$ cat src/rtl/dff_reg_arbiter.sv
// -----------------------------------------------------------------------------
// dff_reg_arbiter
//   Round-robin scheduler that shares one WIDTH-bit storage register among N
//   requesters. One requester owns the register at a time. While it owns the
//   register, its data slice is loaded on every cycle that it keeps requesting.
//   A tenure ends after MAX_HOLD loads or when the owner drops its request.
//   At least one idle cycle always separates two tenures.
//
// Ports
//   CLK    in   1        clock, rising edge
//   CLR_N  in   1        asynchronous active-low clear
//   REQ    in   N        level-sensitive requests
//   DIN    in   N*WIDTH  requester data, slice k = DIN[k*WIDTH +: WIDTH]
//   GNT    out  N        one-hot grant, zero when there is no owner
//   Q      out  WIDTH    shared register contents
//   OWNER  out  IDXW     current or last granted index
//   BUSY   out  1        high while a grant is active
//
// state  | meaning
// -------+-----------------------------------------------------------------
// S_IDLE | no owner; arbitrate among REQ on the next edge, Q holds
// S_BUSY | OWNER holds the register; load its slice while it requests
// -----------------------------------------------------------------------------
module dff_reg_arbiter #(
  parameter int N        = 4,
  parameter int IDXW     = 2,
  parameter int WIDTH    = 8,
  parameter int MAX_HOLD = 4,
  parameter int CNTW     = 3
) (
  input  logic               CLK,
  input  logic               CLR_N,
  input  logic [N-1:0]       REQ,
  input  logic [N*WIDTH-1:0] DIN,
  output logic [N-1:0]       GNT,
  output logic [WIDTH-1:0]   Q,
  output logic [IDXW-1:0]    OWNER,
  output logic               BUSY
);

  localparam logic [0:0] S_IDLE = 1'b0;
  localparam logic [0:0] S_BUSY = 1'b1;

  localparam logic [N-1:0]    ONE_HOT_0 = N'(1);
  localparam logic [CNTW-1:0] HOLD_LIM  = CNTW'(MAX_HOLD);

  logic [0:0]       state_q;
  logic [CNTW-1:0]  cnt_q;
  logic [IDXW-1:0]  ptr_q;

  logic             win_found;
  logic [IDXW-1:0]  win_idx;
  logic [IDXW-1:0]  scan_idx;
  logic [IDXW-1:0]  ptr_next;
  logic [CNTW-1:0]  cnt_inc;
  logic [WIDTH-1:0] owner_slice;
  logic             owner_req;

  // Circular scan starting at the pointer; the first requester seen wins.
  always_comb begin
    win_found = 1'b0;
    win_idx   = '0;
    scan_idx  = '0;
    for (int i = 0; i < N; i++) begin
      scan_idx = IDXW'((int'(ptr_q) + i) % N);
      if (!win_found && REQ[scan_idx]) begin
        win_found = 1'b1;
        win_idx   = scan_idx;
      end
    end
  end

  // Pointer moves past the winner at grant time, so a requester that was
  // forcibly released becomes lowest priority at the next arbitration.
  assign ptr_next    = IDXW'((int'(win_idx) + 1) % N);
  assign cnt_inc     = cnt_q + CNTW'(1);
  assign owner_req   = REQ[OWNER];
  assign owner_slice = DIN[OWNER*WIDTH +: WIDTH];

  always_ff @(posedge CLK or negedge CLR_N) begin
    if (!CLR_N) begin
      state_q <= S_IDLE;
      cnt_q   <= '0;
      ptr_q   <= '0;
      GNT     <= '0;
      OWNER   <= '0;
      Q       <= '0;
    end else begin
      case (state_q)
        S_IDLE: begin
          if (win_found) begin
            state_q <= S_BUSY;
            GNT     <= ONE_HOT_0 << win_idx;
            OWNER   <= win_idx;
            cnt_q   <= '0;
            ptr_q   <= ptr_next;
          end
        end
        S_BUSY: begin
          if (owner_req) begin
            Q     <= owner_slice;
            cnt_q <= cnt_inc;
            if (cnt_inc == HOLD_LIM) begin
              state_q <= S_IDLE;
              GNT     <= '0;
            end
          end else begin
            state_q <= S_IDLE;
            GNT     <= '0;
          end
        end
        default: begin
          state_q <= S_IDLE;
          GNT     <= '0;
        end
      endcase
    end
  end

  assign BUSY = (state_q == S_BUSY);

endmodule

$ cat config.mk
export PLATFORM = ihp-sg13g2
export DESIGN_NAME = dff_reg_arbiter
export DESIGN_NICKNAME = d
export VERILOG_FILES = /design/src/rtl/dff_reg_arbiter.sv
export SDC_FILE = /design/constraint.sdc
export NUM_CORES = 1
export LEC_CHECK = 0
export BUFFER_PORTS_ARGS = -buffer_cell sg13g2_buf_2
export CORE_UTILIZATION = 49
export DETAILED_ROUTE_END_ITERATION = 8
export PLACE_DENSITY = 0.81
export SLEW_MARGIN = 20
export SYNTH_ARGS = -nofsm -noshare
export SYNTH_HDL_FRONTEND = slang
export SYNTH_SLANG_ARGS = --single-unit
export TNS_END_PERCENT = 5
$ cat constraint.sdc
create_clock -name CLK -period 1.3 [get_ports CLK]
set_input_delay 0.26 -clock CLK [delete_from_list [all_inputs] [get_ports CLK]]
set_output_delay 0.26 -clock CLK [all_outputs]
set_load 0.005 [all_outputs]
==> impl_metrics.ini <==
[detailed_routing]
vias = 928
routed_wl_mm = 4.491
first_pass_iters = 4
ant_nets = 0
wl_per_cell_microns = 29.16
drtIter0Drc = 54
post-route-drc-count = 0
avgViaCountPerCell = 6.026

[logic_synthesis]
synth_compound_gate_area_share_pct = 7.154
synth_top_area_share_pct = 47.70
ys_seq_area_share_pct = 47.70
yosys_most_used_dff = dfrbpq_1
syn-num-nets = 131
netlist_top_cells_count = dfrbpq_1, o21ai_1, mux2_1, mux4_1, inv_1
synth.ff_latch_count = 20
synth_comb_area_leader = multiplexers
yosys.area_share.simple_pct = 11.84
synth_mux_area_share_pct = 25.62
ys_warn_count = 1
synth_cells = 93
yosysMostFrequentCell = dfrbpq_1
synthXorXnorAreaFrac_pct = 0.7067
yosysUniqueCellTypes = 26
synth_area_per_cell_sq_um = 22.08
syn_area_sq_um = 2054
yosysTopAreaCell = dfrbpq_1
synth.area.top_cells = dfrbpq_1, mux4_1, mux2_1, o21ai_1, nand3_1

[timing]
hold_viol = 0
drv_fanout = 0
tightest_slew_ns = 0.2840
fin_crit_sh_pct = 81.55
fmax_mhz = 943.3
tns_ns = 0
relSlewSlack_pct = 88.68
period_needed_ns = 1.060
finalSetupViolations = 0
fin_skew_ns = 0.007690
rsz0062_at_grt = no
finalMaxSlewViolations = 0

[setup_path]
cp-end-kind = output port
cp.depth = 2
crit_top_cell = buf_2
worstSetupStartpointType = flop
critPathBufInv = 2
path_cells = buf_2 -> buf_2
r2r_cells = 4
r2r_slack_ns = 0.25
path_max_fanout = 8
path_class = reg -> out
crit_family = buffers and inverters
cp_slowest_stage_delay_ns = 0.25
r2r_end = Q[3]
crit_required_ns = 1.04
cp.arrival_ns = 0.80
reg2reg_from = OWNER[1]
crit_path_top_delay_cell = dfrbpq_1

[clocking]
ctsResizeCount = 0
cts_buffers = 5
clock-sinks = 20
cts_tree = done
postCtsSetupBuffers = 0
cts_hold_buf = 0
clk_latency_ns = 0.19
clockRootBuffer = buf_2
clkTransAtPathRegs_ns = 0.06
cts_buffer_depth = 2
htreeDepth = 2

[power]
p_switching_mw = 0.6699
p_int_mw = 1.959
p_comb_share_pct = 40.9
powerDensity_nw_per_um2 = 1038
share_clk_of_total_power_pct = 7.8
p_sw_share_pct = 25.48
ir_drop_uv = 9389
p_leak_nw = 101.9
pwr-share-seq_pct = 51.3
p_total_mw = 2.629

[grt]
grt_start_max_net_pins = 9
grt_antenna_before_repair = 0
grt_overflow = 0
grt_pass1_wl_mm = 6.652
grt_pass1_vias = 968
grt_use_total_pct = 6.514

[cells_and_area]
fin_util_pct = 65.11
layout-drive-gt1-share_pct = 41.56
diodes = 0
syn_to_final_growth_pct = 23.32
fillers = 194
nNetsFinal = 194

[floorplan]
fp.dieH_microns = 99.74
core_sq_um = 3890
n_tap_cell = 0
die_width_microns = 99.74
start_util_pct = 52.80
io_pins = 53
die_area_sq_um = 9948
rows = 16

[run]
maxCapViolCount = 0

[placement]
io_buffers = 52
gp_congestion = 0.5130
dpl.hpwl_mm = 3.798

[outcome]
status = finished clean

[worst_hold_path]
hold_path_class = in -> async
## layer usage
metal   GRT usage (%)  share of wire (%)  vias up  wire length, microns
Metal3          8.706                 38       30                  1713
Metal2          17.83                 58      414                  2584
Metal5              0              0.045        -                     2
Metal4         0.8012                4.3        2                   191
Metal1              -                  -      482                     -
## worst register-to-register path, stage by stage (launching register included)
cell and delay (ns):
dfrbpq_1 0.22, mux4_1 0.27, nand2_2 0.08, buf_2 0.16
mux2_2 0.20
## placed cells by master, fill, tap and decap left out
master    count
nand3b_1      1
mux2_2        1
nor3_1        1
nand2_2       1
a21o_1        1
o21ai_1      10
or2_1         3
a21oi_2       1
xnor2_1       1
nand3_1       6
dfrbpq_1     20
a22oi_1       1
mux2_1        9
nor2_2        1
nand4_1       1
a21oi_1       2
buf_2        59
inv_1         8
nand2b_1      3
buf_1         6
nor2b_1       3
nor3_2        1
nand2_1       4
nor2_1        1
mux4_1        9
## how the worst max path moves through the flow
stage               startpoint        to
detailed placement      REQ[3]      Q[3]
finish                OWNER[0]  OWNER[0]
global placement        REQ[3]      Q[3]
global route          ptr_q[1]    GNT[2]
floorplan             OWNER[1]    GNT[0]
CTS                   OWNER[0]  OWNER[0]
## cells by family after synthesis
group                     Yosys count
xor gates and xnor gates            1
DFF                                20
and+or+nand+nor                    26
buffers and inverters              12
AOI/OAI and AO/OA                  15
muxes                              19
## power by group through the flow
stage	registers, mW	logic, mW	clock network, mW
after floorplan	1.35	0.847	0
after global placement	1.36	1.06	0
after detailed placement	1.37	1.09	0
after CTS	1.35	1.09	0.214
after global routing	1.37	1.18	0.240
final	1.35	1.08	0.205
## state kept, by name (all words and copies together) (netlist names)
signal and cells:
BUSY 1, GNT 4, OWNER 2, Q 8
cnt_q 3, ptr_q 2
## stage by stage
| stage | setup WS (ns) | hold WS, ns | instance area, sq um | cells |
|---|---|---|---|---|
| CTS | 0.2171 | 0.2877 | 2533 | 154 |
| global route | 0.1281 | 0.2725 | 2533 | 154 |
| floorplan | 0.2564 | 0.2708 | 2054 | 93 |
| detailed placement | 0.1675 | 0.2894 | 2488 | 149 |
| global placement | 0.1974 | 0.2857 | 2488 | 149 |
| finish | 0.2399 | 0.2949 | 2533 | 154 |
## cell type report
cell class | instances | area, sq um | share of cell area (%)
multi-input cells | 61 | 930.8 | 36.75
inverters | 8 | 43.55 | 1.719
flip-flops and latches | 20 | 979.8 | 38.68
clock buffers | 5 | 45.36 | 1.791
repair buffers | 60 | 533.4 | 21.06
(Power assumes the default switching activity.)
